### src/rtl/spi_master_arbiter.sv
// spi_master_arbiter: round-robin arbiter letting NREQ requesters share one SPI master, one transaction at a time.
// Ports: clk_i/rst_ni clock and async active-low reset; req_val_i/req_rdy_o/req_msg_i/req_len_i request side;
// resp_val_o/resp_rdy_i/resp_msg_o response side; spi_send_*, spi_pkt_size_o, spi_cs_addr_o, spi_recv_* SPI master side.
module spi_master_arbiter #(
  parameter int NREQ  = 4,
  parameter int NBITS = 34,
  parameter int LBITS = $clog2(NBITS+1),
  parameter int ABITS = $clog2(NREQ)
) (
  input  logic                  clk_i,
  input  logic                  rst_ni,
  input  logic [NREQ-1:0]       req_val_i,
  output logic [NREQ-1:0]       req_rdy_o,
  input  logic [NREQ*NBITS-1:0] req_msg_i,
  input  logic [NREQ*LBITS-1:0] req_len_i,
  output logic [NREQ-1:0]       resp_val_o,
  input  logic [NREQ-1:0]       resp_rdy_i,
  output logic [NBITS-1:0]      resp_msg_o,
  output logic                  spi_send_val_o,
  input  logic                  spi_send_rdy_i,
  output logic [NBITS-1:0]      spi_send_msg_o,
  output logic [LBITS-1:0]      spi_pkt_size_o,
  output logic [ABITS-1:0]      spi_cs_addr_o,
  input  logic                  spi_recv_val_i,
  output logic                  spi_recv_rdy_o,
  input  logic [NBITS-1:0]      spi_recv_msg_i
);
  typedef enum logic [1:0] {IDLE, SEND, WAIT_RECV, DELIVER} state_e;
  state_e state_q, state_d;
  logic [ABITS-1:0] ptr_q, ptr_d, grant_q, grant_d, pick;
  logic [NBITS-1:0] msg_q, msg_d, resp_q, resp_d;
  logic [LBITS-1:0] len_q, len_d, pick_len, clamp_len;
  logic found;
  function automatic logic [ABITS-1:0] wrap(input int v);
    return ABITS'(v % NREQ);
  endfunction
  // Walk downward so the nearest valid requester at or after ptr wins.
  always_comb begin
    found = 1'b0;
    pick = ptr_q;
    for (int k = NREQ-1; k >= 0; k--) begin
      if (req_val_i[wrap(int'(ptr_q)+k)]) begin
        found = 1'b1;
        pick = wrap(int'(ptr_q)+k);
      end
    end
    pick_len = req_len_i[int'(pick)*LBITS +: LBITS];
    clamp_len = (pick_len > LBITS'(NBITS)) ? LBITS'(NBITS) : pick_len;
  end
  always_comb begin
    state_d = state_q;
    ptr_d = ptr_q;
    grant_d = grant_q;
    msg_d = msg_q;
    len_d = len_q;
    resp_d = resp_q;
    case (state_q)
      IDLE: if (found) begin
        grant_d = pick;
        msg_d = req_msg_i[int'(pick)*NBITS +: NBITS];
        len_d = clamp_len;
        resp_d = '0;
        state_d = (clamp_len == '0) ? DELIVER : SEND;
      end
      SEND: state_d = spi_send_rdy_i ? WAIT_RECV : SEND;
      WAIT_RECV: if (spi_recv_val_i) begin
        resp_d = spi_recv_msg_i;
        state_d = DELIVER;
      end
      default: if (resp_rdy_i[grant_q]) begin
        ptr_d = wrap(int'(grant_q)+1);
        state_d = IDLE;
      end
    endcase
  end
  always_ff @(posedge clk_i or negedge rst_ni) begin
    if (!rst_ni) begin
      state_q <= IDLE;
      ptr_q <= '0;
      grant_q <= '0;
      msg_q <= '0;
      len_q <= '0;
      resp_q <= '0;
    end else begin
      state_q <= state_d;
      ptr_q <= ptr_d;
      grant_q <= grant_d;
      msg_q <= msg_d;
      len_q <= len_d;
      resp_q <= resp_d;
    end
  end
  // Handshake outputs are gated by reset so they drop in the same cycle reset asserts.
  assign req_rdy_o = (rst_ni && state_q == IDLE && found) ? NREQ'(1) << pick : '0;
  assign resp_val_o = (rst_ni && state_q == DELIVER) ? NREQ'(1) << grant_q : '0;
  assign spi_send_val_o = rst_ni && state_q == SEND;
  assign spi_recv_rdy_o = rst_ni && state_q == WAIT_RECV;
  assign spi_send_msg_o = msg_q;
  assign spi_pkt_size_o = len_q;
  assign spi_cs_addr_o = grant_q;
  assign resp_msg_o = resp_q;
endmodule

### config.mk
export PLATFORM = ihp-sg13g2
export DESIGN_NAME = spi_master_arbiter
export DESIGN_NICKNAME = d
export VERILOG_FILES = /design/src/rtl/spi_master_arbiter.sv
export SDC_FILE = /design/constraint.sdc
export NUM_CORES = 1
export LEC_CHECK = 0
export BUFFER_PORTS_ARGS = -buffer_cell sg13g2_buf_4
export CORE_AREA = 35 35 152 212
export CTS_BUF_LIST = sg13g2_buf_8
export CTS_CLUSTER_DIAMETER = 40
export DETAILED_ROUTE_END_ITERATION = 10
export DIE_AREA = 0 0 187 247
export HOLD_SLACK_MARGIN = 0.12
export PLACE_DENSITY_LB_ADDON = 0.3
export SLEW_MARGIN = 20
export SYNTH_ARGS = -nofsm -noshare
export SYNTH_HDL_FRONTEND = slang
export SYNTH_SLANG_ARGS = --single-unit
### constraint.sdc
create_clock -name clk_i -period 1.5 [get_ports clk_i]
set_input_delay 0.075 -clock clk_i [delete_from_list [all_inputs] [get_ports clk_i]]
set_output_delay 0.075 -clock clk_i [all_outputs]
set_load 0.02 [all_outputs]
# Yosys cells after proc, flatten, opt, wreduce, memory -nomap -nowiden
# Cells that the tools add are included.
dict set report op_classes {
  add_sub_neg 4
  shifts 4
  n_mul 2
  n_reduce_logical 14
  n_mux 30
  order_cmp 6
  bitwise_logic 1
  n_eq_ne 5
}
# operator count
set op_table {}
lappend op_table {{$shiftx A136 B9 Y34} 1}
lappend op_table {{$mux W34} 2}
lappend op_table {{$pmux W34 S2} 1}
lappend op_table {{$shiftx A24 B6 Y6} 1}
lappend op_table {{$mux W2} 9}
lappend op_table {{$lt A2 B3 Y1 const B} 5}
lappend op_table {{$bmux W1 S2} 5}
lappend op_table {{$mux W1} 9}
lappend op_table {{$mux W4} 2}
lappend op_table {{$shl A1 B2 Y4 const A} 2}
lappend op_table {{$mul A2 B5 Y7 const B} 1}
lappend op_table {{$gt A6 B6 Y1 const B} 1}
lappend op_table {{$logic_not A6 Y1} 1}
lappend op_table {{$mux W6} 1}
lappend op_table {{$pmux W2 S3} 1}
lappend op_table {{$reduce_and A3 Y1} 2}
lappend op_table {{$logic_and A1 B1 Y1} 5}
lappend op_table {{$add A2 B1 Y2 const B} 2}
lappend op_table {{$add A2 B2 Y2 const B} 2}
lappend op_table {{$eq A2 B2 Y1 const B} 2}
lappend op_table {{$mul A2 B2 Y4 const B} 1}
lappend op_table {{$ne A2 B2 Y1 const B} 2}
lappend op_table {{$reduce_and A2 Y1} 2}
lappend op_table {{$reduce_bool A4 Y1} 1}
lappend op_table {{other kinds (5)} 5}
dict set report word_totals {
  elab_cells 72
  register_bits 80
  inputBits 206
}

# Longest topological paths before layout
# Gate-level depths: netlist (run 1).
dict set report depth {
  ltp_word 15
  depth_mapped 8
  depth_no_buf 6
}

# Worst setup path before layout (run 1)
# OpenSTA, ideal clock, no wires.
dict set report synth_path {
  path_kind {reg-to-reg}
  from {reg ptr_q[1]}
  to {reg state_q[1]}
  synth_period_minus_slack_ns 1.337
  arrival_time_ns 1.211
  setup_time_ns 0.127
  path_buffers 1
  path_stages_with_launch 8
  setup_slack_ns 0.163
  path_cell_list {dfrbpq_1 -> nand2_1 -> a21o_1 -> a221oi_1 -> buf_8 -> mux4_1 -> or4_1 -> o21ai_1}
}
dict set report synth_between {
  elab_chain_cells 15
  word_cells_on_any_way 29
  cone_classes {add/sub: 3; mul: 1; order compare: 1; eq/ne: 1; shift: 1; mux: 20; reduce/logical: 2}
}
# element line_no
set synth_lines {}
lappend synth_lines {{start: declaration} 30} ;# logic [ABITS-1:0] ptr_q, ptr_d, grant_q, grant_d, pick;
lappend synth_lines {{start signal: assignment} 86} ;# ptr_q <= ptr_d;
lappend synth_lines {{$add A2 B2 Y2} {42, 44}}
lappend synth_lines {{$bmux W1 S2} 42} ;# if (req_val_i[wrap(int'(ptr_q)+k)]) begin
lappend synth_lines {{$mux W1 (implied by the code)} 42}
lappend synth_lines {{$mux W2 (4 in a row)} 42}
lappend synth_lines {{$mul A2 B2 Y4} 47} ;# pick_len = req_len_i[int'(pick)*LBITS +: LBITS];
lappend synth_lines {{$shiftx A24 B6 Y6} 47}
lappend synth_lines {{$gt A6 B6 Y1} 48} ;# clamp_len = (pick_len > LBITS'(NBITS)) ? LBITS'(NBITS) : pick_len;
lappend synth_lines {{$mux W6} 48}
lappend synth_lines {{$logic_not A6 Y1} 63} ;# state_d = (clamp_len == '0) ? DELIVER : SEND;
lappend synth_lines {{$mux W2} 63}
lappend synth_lines {{$mux W2} 58} ;# IDLE: if (found) begin
lappend synth_lines {{$pmux W2 S3} 57} ;# case (state_q)
lappend synth_lines {{end signal: assignment} 85} ;# state_q <= state_d;
lappend synth_lines {{end: declaration} 29} ;# state_e state_q, state_d;
# Several ways; a longest one is shown, not always the timed one. The select of a mux whose other input is x is not followed.
# A chain may end at the register's enable or synchronous reset.

# Final worst setup path (run 1)
dict set report layout_path {
  from {reg ptr_q[1]}
  to {out req_rdy_o[3]}
}
dict set report layout_between {
  elab_chain_cells 9
  word_cells_on_any_way 22
  cone_classes {add/sub: 3; shift: 1; mux: 17; reduce/logical: 1}
}
# element line_no
set layout_lines {}
lappend layout_lines {{$add A2 B2 Y2} {42, 44}}
lappend layout_lines {{$bmux W1 S2} 42}
lappend layout_lines {{$mux W1 (implied by the code)} 42}
lappend layout_lines {{$mux W2 / $mux W1 (equally long branches) (4 in a row)} 42}
lappend layout_lines {{$shl A1 B2 Y4 / $logic_and A1 B1 Y1 (equally long branches)} 94} ;# assign req_rdy_o = (rst_ni && state_q == IDLE && found) ? NREQ'(1) << pick : '0;
lappend layout_lines {{$mux W4 *} 94}
lappend layout_lines {{end: declaration} 13} ;# output logic [NREQ-1:0] req_rdy_o,
# Every way passes the cells marked *; elsewhere a longest branch is shown, timed or not. The select of a mux whose other input is x is not followed.

==> impl_results.md, run 1 <==
- Final setup vio count: 0
- Max-slew violations: 0
- Syn_nets: 572
- Antenna diodes: 0
- Pwr dens: 815.2 nW/um^2
- Min Tclk post-route: about 1.5 ns
- Hold crit path type: input pin to flop
- CP required: 1.42 ns
- Final hold vios: 0
- Worst rel slew slack: 90.81%
- Largest net degree at the start of global routing: 17
- Metal2 WL: ~12 mm
- Drt via density: about 5.6
- Endpoint class of the critical path: primary output
- Leak: 573.8 nW
- Sequential element share of the synthesized area: 49.17%
- Failing checks: max-fanout violations
- Startpoint class of the critical path: flop
- DP Wirelength: 25.93 mm
- Sink Count: 80
- Core box area: 20280 sq um
- TritonCTS buffer count: 17
- DIE AREA: 46190 sq um
- Synthesized area per cell: 21.78 sq um
- Core Rows: 46
- Final setup margin: around 0.013 ns
- Vias in the first global route: 4750
- Max-fanout violation count: 1
- Worst ir drop on vdd: 18.33 mV
- RePlAce Congestion: 0.6687
- Crit share post-route: between 90% and 100%
- Status: finished, violations left
- Final WL: 30.42 mm
- Via Count: 4225
- FILL cells: approximately 890
- GRT Total Usage: 8.752%
- Clock latency on the worst-skew pair: 0.23 ns
- Metal4 Routed Length: around 250 microns
- Overflow after GRT: 0
- Flops & latches, synth: 80
- Mapped Cells: between 300 and 400
- Syn-to-layout area delta: 70.77%
- R2R depth: 10
- Initial core utilization: around two fifths
- DRT iter0 DRCs: 189
- TritonRoute pass-1 iters: 4
- # H-tree levels: 4
- Wire length per cell: approximately 41 microns
- Worst hold path cell count: 3
- CP Max Fanout: 4
- DRC errors left: 0
- Fraction of layout cells with a size suffix above 1: 45.93%
- CTS tree: built
- Die Ht: 247 microns
- R2R setup slack: approximately 0.020 ns
- Nets: ~960
- Fmax: between 0.6 and 0.7 GHz
- Slew @ Worst Pin: around 0.23 ns
- Antenna-violating nets left: 0
- Hold_ws: 0.1364 ns
- Mapped Area: 7971 sq um
- Clock buffer depth: 2
- Initial antenna violation count: 0
- IO Count: 292
- Max Cap Viol: 0
- Port bufs: a little under 300
- Synth Warn #: 1
- DR WL Metal3: approximately 18 mm
- First-pass GRT wire length: 41.82 mm
- Setup Crit Path Kind: flop to primary output
- Synth unique cells: 26
- Place WS: -0.1012 ns
- Clock root buffer: buf_8
- Final setup skew: 0.004937 ns
- Highest metal used: Metal4
- CTS clk-pin slew, worst paths: 0.03 ns
- Tap cells: 0
- RSZ-0062 raised after global routing: true
- Chip width: between 150 and 200 microns
- Critical Path AT: 1.41 ns
- Final core utilization: approximately 67%
[per-layer routing]
| metal | vias to the layer above | global-route usage, % |
|---|---|---|
| Metal1 | 2205 | - |
| Metal2 | 1956 | 16.84 |
| Metal3 | 64 | 17.94 |
| Metal4 | 0 | 0 |
| Metal5 | - | 0 |
[synth_stat cells]
cell / number / area (sq um)
or2_1: 1 / 9.072
nor2_1: 9 / 65.32
mux2_1: 35 / 635.0
buf_8: 5 / 117.9
nand2_1: 15 / 108.9
or3_1: 3 / 38.10
xor2_1: 1 / 14.52
buf_1: 21 / 152.4
a21o_1: 4 / 50.80
a22oi_1: 2 / 21.70
a221oi_1: 1 / 14.52
nor2b_1: 2 / 18.14
a21oi_1: 4 / 36.29
and2_2: 1 / 10.89
buf_4: 4 / 58.06
nand4_1: 1 / 10.89
mux4_1: 42 / 1600
and2_1: 2 / 18.14
nor3_1: 6 / 54.43
or4_1: 1 / 14.52
nand3_1: 37 / 335.7
inv_1: 39 / 212.3
nand2b_1: 3 / 27.22
buf_2: 4 / 36.29
o21ai_1: 43 / 390.1
dfrbpq_1: 80 / 3919
[sequential cells by signal (all words and copies together) (netlist names)]
| register | cells |
|---|---|
| ptr_q | 2 |
| resp_msg_o | 34 |
| spi_cs_addr_o | 2 |
| spi_pkt_size_o | 6 |
| spi_send_msg_o | 34 |
| state_q | 2 |
[logic make-up (layout without fill, tap and decap cells)]
group	count (synthesis)	after routing	share of synthesized area, %
AND/OR/NAND/NOR	81	81	8.923
flip-flops	80	80	49.17
multiplexers	77	77	28.04
buffers and inverters	73	456	7.239
AO/OA/AOI/OAI	54	54	6.441
XOR/XNOR	1	1	0.1821
[through the flow]
step           power (mW)  setup TNS (ns)  area [sq um]  instances
3_5_place_dp        9.502         -0.6325         12420        686
4_1_cts             11.05        -0.02601         13490        743
2_1_floorplan       7.369               0          7971        366
3_3_place_gp        9.367               0         12410        685
6_report            11.10               0         13610        749
5_1_grt             11.62         -0.1887         13610        749
[cell usage in the layout, fill, tap and decap left out, drive strengths merged, types with 4 or more instances in the layout]
cell type / instances
o21ai: 43
mux4: 42
nand3: 37
nor2: 9
a21oi: 4
dfrbpq: 80
dlygate4sd3: 34
inv: 39
buf: 383
mux2: 35
nor3: 6
a21o: 4
nand2: 15
[report_power, final]
group,internal [mW],switching (mW)
Clock,0.823,0.547
Sequential,4.17,0.373
Combinational,3.00,2.18
[cell type report]
cell class	count	area [sq um]	share of cell area (%)
inverter	39	212.3	1.560
timing repair buffer	400	5587	41.04
sequential	80	3923	28.82
clock buffer	17	401.0	2.946
multi-input combinational	213	3489	25.63
[repair_timing]
action	in CTS	in global routing
setup buffers	6	6
pin swaps	3	5
endpoints found under the hold margin	34	0
setup endpoints to repair	11	17
resized for setup	9	13
hold buffers	34	0
[critical path, stage by stage (launching register included)]
cell,delay (ns)
dfrbpq_2,0.20
nand2_2,0.05
a21o_1,0.11
a221oi_1,0.19
buf_8,0.14
buf_16,0.07
buf_16,0.06
nand3_1,0.11
nor2_1,0.11
buf_4,0.13
[worst paths after layout]
| kind | startpoint | endpoint |
|---|---|---|
| min reg2reg | spi_pkt_size_o[2] | spi_pkt_size_o[2] |
| min | spi_recv_val_i | resp_msg_o[3] |
| max in group asynchronous | rst_ni | resp_msg_o[14] |
| min in group asynchronous | rst_ni | spi_send_msg_o[19] |
| max | ptr_q[1] | req_rdy_o[3] |
| max reg2reg | ptr_q[1] | spi_pkt_size_o[1] |
Power figures use the tool's default switching activity.
==> run 2: changes to the inputs <==
--- a/config.mk
+++ b/config.mk
@@ -12,6 +12,7 @@
 export DETAILED_ROUTE_END_ITERATION = 10
 export DIE_AREA = 0 0 187 247
 export HOLD_SLACK_MARGIN = 0.12
+export MAX_ROUTING_LAYER = Metal4
 export PLACE_DENSITY_LB_ADDON = 0.3
 export SLEW_MARGIN = 20
 export SYNTH_ARGS = -nofsm -noshare
==> constraint.sdc (replaced) <==
create_clock -name clk_i -period 1.7 [get_ports clk_i]
set_input_delay 0.085 -clock clk_i [delete_from_list [all_inputs] [get_ports clk_i]]
set_output_delay 0.085 -clock clk_i [all_outputs]
set_load 0.02 [all_outputs]
==> impl_results.md, run 2 (synthesis gave the netlist of run 1 again) <==
- Via Count: 4211 (-0.33%)
- Clock network power share: 12.6% (+0.2 points)
- Place WS: 0.1218 ns (+0.2229 ns)
- CP Max Fanout: 5 (+1)
- R2R setup slack: 0.15 ns (+0.13 ns)
- Wire length per cell: 40.52 microns (-0.22%)
- Final hold vios: 0 (unchanged)
- GRT Total Usage: 11.83% (+3.1 points)
- Max-slew violations: 0 (unchanged)
- Drt via density: 5.706 (+1.2%)
- TritonCTS buffer count: 17 (unchanged)
- Final WL: 29.90 mm (-1.7%)
- Slew @ Worst Pin: 0.2630 ns (+0.03263 ns)
- Metal2 WL: 12.08 mm (-3.1%)
- CP required: 1.80 ns (+0.38 ns)
- Largest net degree at the start of global routing: 17 (unchanged)
- Final setup vio count: 0 (unchanged)
- Initial core utilization: 39.30% (unchanged)
- Startpoint class of the critical path: flop
- Max-fanout violation count: 1 (unchanged)
- Most frequent cells in the layout: buf_4 (293), dfrbpq_1 (80), buf_1 (44), o21ai_1 (43), mux4_1 (42)
- Overflow after GRT: 0 (unchanged)
- DRC errors left: 0 (unchanged)
- Leak: 581.0 nW (+1.3%)
- RePlAce Congestion: 0.8545 (+28%)
- Tap cells: 0 (unchanged)
- # H-tree levels: 4 (unchanged)
- DIE AREA: 46190 sq um (unchanged)
- Chip width: 187 microns (unchanged)
- Comb power frac: 45.7% (-1.0 points)
- Crit share post-route: around nine tenths
- TritonRoute pass-1 iters: 4 (unchanged)
- DR WL Metal3: 17.54 mm (-0.92%)
- Vias in the first global route: 4888 (+2.9%)
- RSZ-0062 raised after global routing: false
- Overall Power: 9.579 mW (-14%)
- Max Cap Viol: 0 (unchanged)
- Metal4 Routed Length: 283 microns (+14%)
- Clock root buffer: buf_8
- Sink Count: 80 (unchanged)
- First-pass GRT wire length: 41.43 mm (-0.93%)
- Setup TNS: 0 ns (unchanged)
- Core box area: 20280 sq um (unchanged)
- Initial antenna violation count: 0 (unchanged)
- Hold crit path type: input pin to flop
- Fmax: about 0.64 GHz
- DRT iter0 DRCs: 176 (-6.9%)
- Die Ht: 247 microns (unchanged)
- Status: finished, violations left
- Post-CTS setup buffers: 0 (-6)
- DP Wirelength: 25.93 mm (about the same)
- Sw Share: 27.74% (-0.20 points)
- Nets: 946 (-1.1%)
- Seq pwr share: 41.8% (+0.9 points)
- Switch Pwr: 2.657 mW (-14%)
- CTS tree: built
- Final core utilization: 66.10% (-1.0 points)
- Clock latency on the worst-skew pair: 0.23 ns (about the same)
- Core Rows: 46 (unchanged)
- Worst rel slew slack: 89.51% (-1.3 points)
- Clock buffer depth: 2 (unchanged)
- Critical Path AT: 1.65 ns (+0.24 ns)
- Port bufs: 291 (unchanged)
- CTS clk-pin slew, worst paths: 0.03 ns (about the same)
- Hold_ws: 0.1411 ns (+0.004728 ns)
- Commonest non-fill, non-tap cell in the layout: buf_4
- Fraction of layout cells with a size suffix above 1: 44.17% (-1.8 points)
- Setup Crit Path Kind: flop to flop
- Min Tclk post-route: 1.552 ns
- Antenna diodes: 0 (unchanged)
- Failing checks: max-fanout violations
- Pwr dens: 714.5 nW/um^2 (-12%)
- IO Count: 292 (unchanged)
- Final setup margin: 0.1480 ns (+0.1354 ns)
- Final setup skew: 0.004483 ns (-0.0004542 ns)
- Worst ir drop on vdd: 9.944 mV (-46%)
- Int Pwr: 6.921 mW (-13%)
- Endpoint class of the critical path: flop
- Antenna-violating nets left: 0 (unchanged)
- Syn-to-layout area delta: 68.20%
## run 2: changes by cell type in the layout (fill, tap and decap cells not counted), moves of 2 or more
cell,previous run,this run
buf_16,2,0
buf_4,295,293
dlygate4sd3_1,34,37
buf_8,25,23
nor2_2,2,0
dfrbpq_1,78,80
nor2_1,7,9
buf_1,46,44
dfrbpq_2,2,0
buf_2,15,9
## run 2: final cells by class
cell class	count	area (sq um)
fill	897	6875
timing repair buffer	389	5400
sequential	80	3919
multi-input combinational	213	3475
clock buffer	17	401.0
inverter	39	212.3
## run 2: through the flow
step	cells	area (sq um)
final	738	13410
after global routing	738	13410
after CTS	738	13390
after detailed placement	684	12390
after global placement	684	12390
after floorplan	366	7971
## run 2: path summary, 6_finish.rpt
path	from	endpoint	depth (start not counted)
worst max-delay path	ptr_q[0]	spi_pkt_size_o[0]	6
worst min-delay path	spi_send_rdy_i	state_q[0]	3
worst max register to register	ptr_q[0]	spi_pkt_size_o[0]	6
worst min register to register	spi_pkt_size_o[2]	spi_pkt_size_o[2]	2
max in group asynchronous	rst_ni	resp_msg_o[9]	5
min in group asynchronous	rst_ni	ptr_q[0]	2
## run 2: critical path, stage by stage, from the launching register on
cell and delay, ns:
dfrbpq_1 0.22, nand2b_1 0.11, nor2b_1 0.15, a21o_1 0.27, mux4_1 0.32, or4_1 0.24
a22oi_1 0.11
## run 2: power groups by stage
stage          Clock [mW]  Combinational [mW]  Sequential, mW
2_1_floorplan           0                2.18            4.32
3_3_place_gp            0                4.25            4.01
3_5_place_dp            0                4.32            4.02
4_1_cts              1.22                4.39            4.01
5_1_grt              1.30                4.66            4.08
6_report             1.20                4.37            4.00
## run 2: routing by layer
layer,GRT usage [%],up-vias,share of wire (%)
Metal5,-,-,0
Metal4,0.07504,0,0.95
Metal2,16.13,1992,40
Metal1,-,2177,-
Metal3,17.91,42,59
## run 2: repair_timing
item                       in CTS  in global routing
hold buffers                   37                  0
setup endpoints to repair       0                  4
hold endpoints to repair       36                  0
gates resized for setup         0                  3
==> run 3: changes to the inputs <==
--- a/config.mk
+++ b/config.mk
@@ -5,12 +5,13 @@
 export SDC_FILE = /design/constraint.sdc
 export NUM_CORES = 1
 export LEC_CHECK = 0
+export ABC_AREA = 1
 export BUFFER_PORTS_ARGS = -buffer_cell sg13g2_buf_4
-export CORE_AREA = 35 35 152 212
-export CTS_BUF_LIST = sg13g2_buf_8
+export CORE_AREA = 35 35 154 215
+export CTS_BUF_LIST = sg13g2_buf_4 sg13g2_buf_8
 export CTS_CLUSTER_DIAMETER = 40
 export DETAILED_ROUTE_END_ITERATION = 10
-export DIE_AREA = 0 0 187 247
+export DIE_AREA = 0 0 189 250
 export HOLD_SLACK_MARGIN = 0.12
 export MAX_ROUTING_LAYER = Metal4
 export PLACE_DENSITY_LB_ADDON = 0.3
==> impl_results.md, run 3 <==
- Status: finished, violations left
- Failing checks: max-fanout violations, negative setup slack
- Initial antenna violation count: 0 (unchanged)
- Commonest non-fill, non-tap cell in the layout: buf_4
- GRT Total Usage: 14.58% (+2.8 points)
- Leak: 526.8 nW (-9.3%)
- Sequential element share of the synthesized area: 47.65% (-1.5 points)
- CP Max Fanout: 8 (+3)
- Synth unique cells: 30 (+15%)
- Final instance area: 15390 sq um (+15%)
- Simple-gate share of the synthesized area: 18.93% (+10 points)
- Max Cap Viol: 0 (unchanged)
- Startpoint class of the critical path: flop
- Syn_nets: 755 (+32%)
- Post-synthesis mux area share: 0% (-28 points)
- Critical Path AT: 1.87 ns (+0.22 ns)
- CP required: 1.79 ns (about the same)
- XOR/XNOR share of the synthesized area: 0.3530% (+0.17 points)
- IO Count: 292 (unchanged)
- Setup Crit Path Kind: flop to flop
- Sink Count: 80 (unchanged)
- Synth top area share: 47.65% (-1.5 points)
- R2R depth: 16 (+10)
- Wire length per cell: 39.80 microns (-1.8%)
- Setup TNS: -0.5576 ns (-0.5576 ns)
- Chip width: 189 microns (+1.1%)
- Max-slew violations: 0 (unchanged)
- Final setup margin: -0.08015 ns (-0.2281 ns)
- Post-synthesis compound-gate area fraction: 21.97% (+16 points)
- Initial core utilization: 39.90% (+0.60 points)
- Slowest stage delay, CP: 0.26 ns (-0.06 ns)
- Area post-placement: 12670 sq um (+2.3%)
- TritonCTS buffer count: 17 (unchanged)
- Overall Power: 13.51 mW (+41%)
- Synth cell count leaders: dfrbpq_1 (80), nand2_1 (79), inv_1 (75)
- # H-tree levels: 4 (unchanged)
- Final WL: 40.72 mm (+36%)
- Worst rel slew slack: 89.95% (+0.44 points)
- Port bufs: 291 (unchanged)
- Vias in the first global route: 6302 (+29%)
- Crit share post-route: 104.7% (+13 points)
- Max-fanout violation count: 1 (unchanged)
- Flops & latches, synth: 80 (unchanged)
- Main combinational cell family by area after synthesis: compound AO/OA/AOI/OAI gates
- Nets: 1231 (+30%)
- Most frequent cells in the layout: buf_4 (294), dlygate4sd3_1 (106), dfrbpq_1 (78), inv_1 (75), nand2_1 (71)
- DRC errors left: 0 (unchanged)
- Critical R2R Launch: ptr_q[0]
- CTS tree: built
- Worst Setup EP: spi_send_msg_o[15]
- Drt via density: 6.327 (+11%)
- Pwr dens: 877.9 nW/um^2 (+23%)
- Endpoint class of the critical path: flop
- Final hold vios: 0 (unchanged)
- Core box area: 20620 sq um (+1.6%)
- Final setup vio count: 19 (+19)
- Syn-to-layout area delta: 87.07%
- Hold crit path type: input pin to flop
- Fmax: 0.5618 GHz (-13%)
- RSZ-0062 raised after global routing: true
- Mapped Cells: 549 (+50%)
- Crit-path slowest cell: dfrbpq_2
- Min Tclk post-route: 1.780 ns (+0.2281 ns)
- Count leader, synth: dfrbpq_1
- Clock root buffer: buf_8
- Fraction of layout cells with a size suffix above 1: 40.86% (-3.3 points)
- CTS clk-pin slew, worst paths: 0.03 ns (about the same)
- Yosys top cell by area: dfrbpq_1
- Top cells by area, synth: dfrbpq_1 (48%), nand2_1 (7.0%), a22oi_1 (6.2%), inv_1 (5.0%), a21oi_1 (4.4%)
- Synthesized area per cell: 14.98 sq um (-31%)
- Die Ht: 250 microns (+1.2%)
- Synth Warn #: 1 (unchanged)
- Final setup skew: 0.004799 ns (+0.0003156 ns)
- R2R setup slack: -0.08 ns (-0.23 ns)
- Hold_ws: 0.1425 ns (+0.001433 ns)
- Slew @ Worst Pin: 0.2519 ns (-0.01109 ns)
- TritonRoute pass-1 iters: 5 (+1)
- CP most frequent cell: nand2_2
- Crit. Startpoint: ptr_q[0]
- Overflow after GRT: 0 (unchanged)
- Clock latency on the worst-skew pair: 0.23 ns (about the same)
- Final core utilization: 74.65% (+8.5 points)
- DRT iter0 DRCs: 623 (+250%)
- Antenna-violating nets left: 0 (unchanged)
- Worst ir drop on vdd: 13.93 mV (+40%)
- First-pass GRT wire length: 53.40 mm (+29%)
- Via Count: 6473 (+54%)
- Core Rows: 46 (unchanged)
- Tap cells: 0 (unchanged)
- Crit-path cells: xnor2_1 > buf_2 > nand2_2 > nand2_2 > nand2_2 > nand2_2 > nand2_2 > nand2_2 > nand2_2 > buf_8 > nor2_2 > buf_8 > buf_2 > buf_8 > a221oi_1 > a22oi_1
- R2R Path End: spi_send_msg_o[15]
- Dominant synthesized flop cell: dfrbpq_1
- RePlAce Congestion: 0.8301 (-2.9%)
- DIE AREA: 47250 sq um (+2.3%)
- Clock buffer depth: 2 (unchanged)
- Antenna diodes: 0 (unchanged)
- Largest net degree at the start of global routing: 17 (unchanged)
- DP Wirelength: 28.27 mm (+9.0%)
- Mapped Area: 8226 sq um (+3.2%)
- FILL cells: 768 (-14%)
[run 3: cell types whose count changed in the layout (fill, tap and decap cells not counted), moves of 26 or more]
cell | before | now
nand2_1 | 15 | 71
nand3_1 | 37 | 10
dlygate4sd3_1 | 37 | 106
a21oi_1 | 4 | 30
mux2_1 | 35 | 0
a22oi_1 | 2 | 47
inv_1 | 39 | 75
mux4_1 | 42 | 0
[run 3: worst max-delay path: cells and delay by family (launching register included)]
family                    cells  cell delay, ns
and+or+nand+nor               8            0.51
buffers and inverters         5            0.50
AOI/OAI and AO/OA             2            0.25
DFF                           1            0.26
xor gates and xnor gates      1            0.13
[run 3: kinds of logic after synthesis]
kind of cell,Yosys count
AO/OA/AOI/OAI,168
XOR/XNOR,2
buffers and inverters,114
flip-flops,80
AND/OR/NAND/NOR,185
[run 3: worst min path at each step]
stage / from / to / cells past startpoint
after CTS: req_msg_i[78] / spi_send_msg_o[10] / 4
after global placement: spi_recv_msg_i[3] / resp_msg_o[3] / 3
final: req_msg_i[95] / spi_send_msg_o[27] / 4
after global routing: req_msg_i[77] / spi_send_msg_o[9] / 4
after detailed placement: spi_recv_msg_i[5] / resp_msg_o[5] / 3
after floorplan: rst_ni / ptr_q[0] / 0
[run 3: cell type report]
class | count | area [sq um] | share of cell area [%]
Multi-Input combinational cell | 355 | 3553 | 23.08
Timing Repair Buffer | 493 | 7065 | 45.91
Inverter | 78 | 448.2 | 2.912
Sequential cell | 80 | 3923 | 25.49
Clock buffer | 17 | 401.0 | 2.606
[run 3: metal layers]
layer | track usage, % | wire, microns
Metal2 | 23.36 | 17620
Metal4 | 0.5281 | 3208
Metal3 | 18.70 | 19890
Metal5 | - | 0
[run 3: repair_timing]
action	in CTS	in global routing
setup buffers	9	15
hold buffers	106	0
endpoints found under the hold margin	61	0
gates resized for setup	14	57
setup endpoints to repair	46	47
pin swaps	5	40
[run 3: where the power goes]
| group | total [mW] | internal [mW] | switching (mW) |
|---|---|---|---|
| registers | 4.04 | 3.68 | 0.358 |
| clock network | 1.22 | 0.727 | 0.492 |
| logic | 8.25 | 3.72 | 4.53 |
| total | 13.5 | 8.13 | 5.38 |
[run 3: per-stage QoR]
stage | worst slack [ns] | std cells
6_report | -0.08015 | 1023
3_3_place_gp | 0.002346 | 877
5_1_grt | -0.1765 | 1023
4_1_cts | -0.006119 | 1009
2_1_floorplan | 0.1915 | 549
3_5_place_dp | -0.1563 | 877
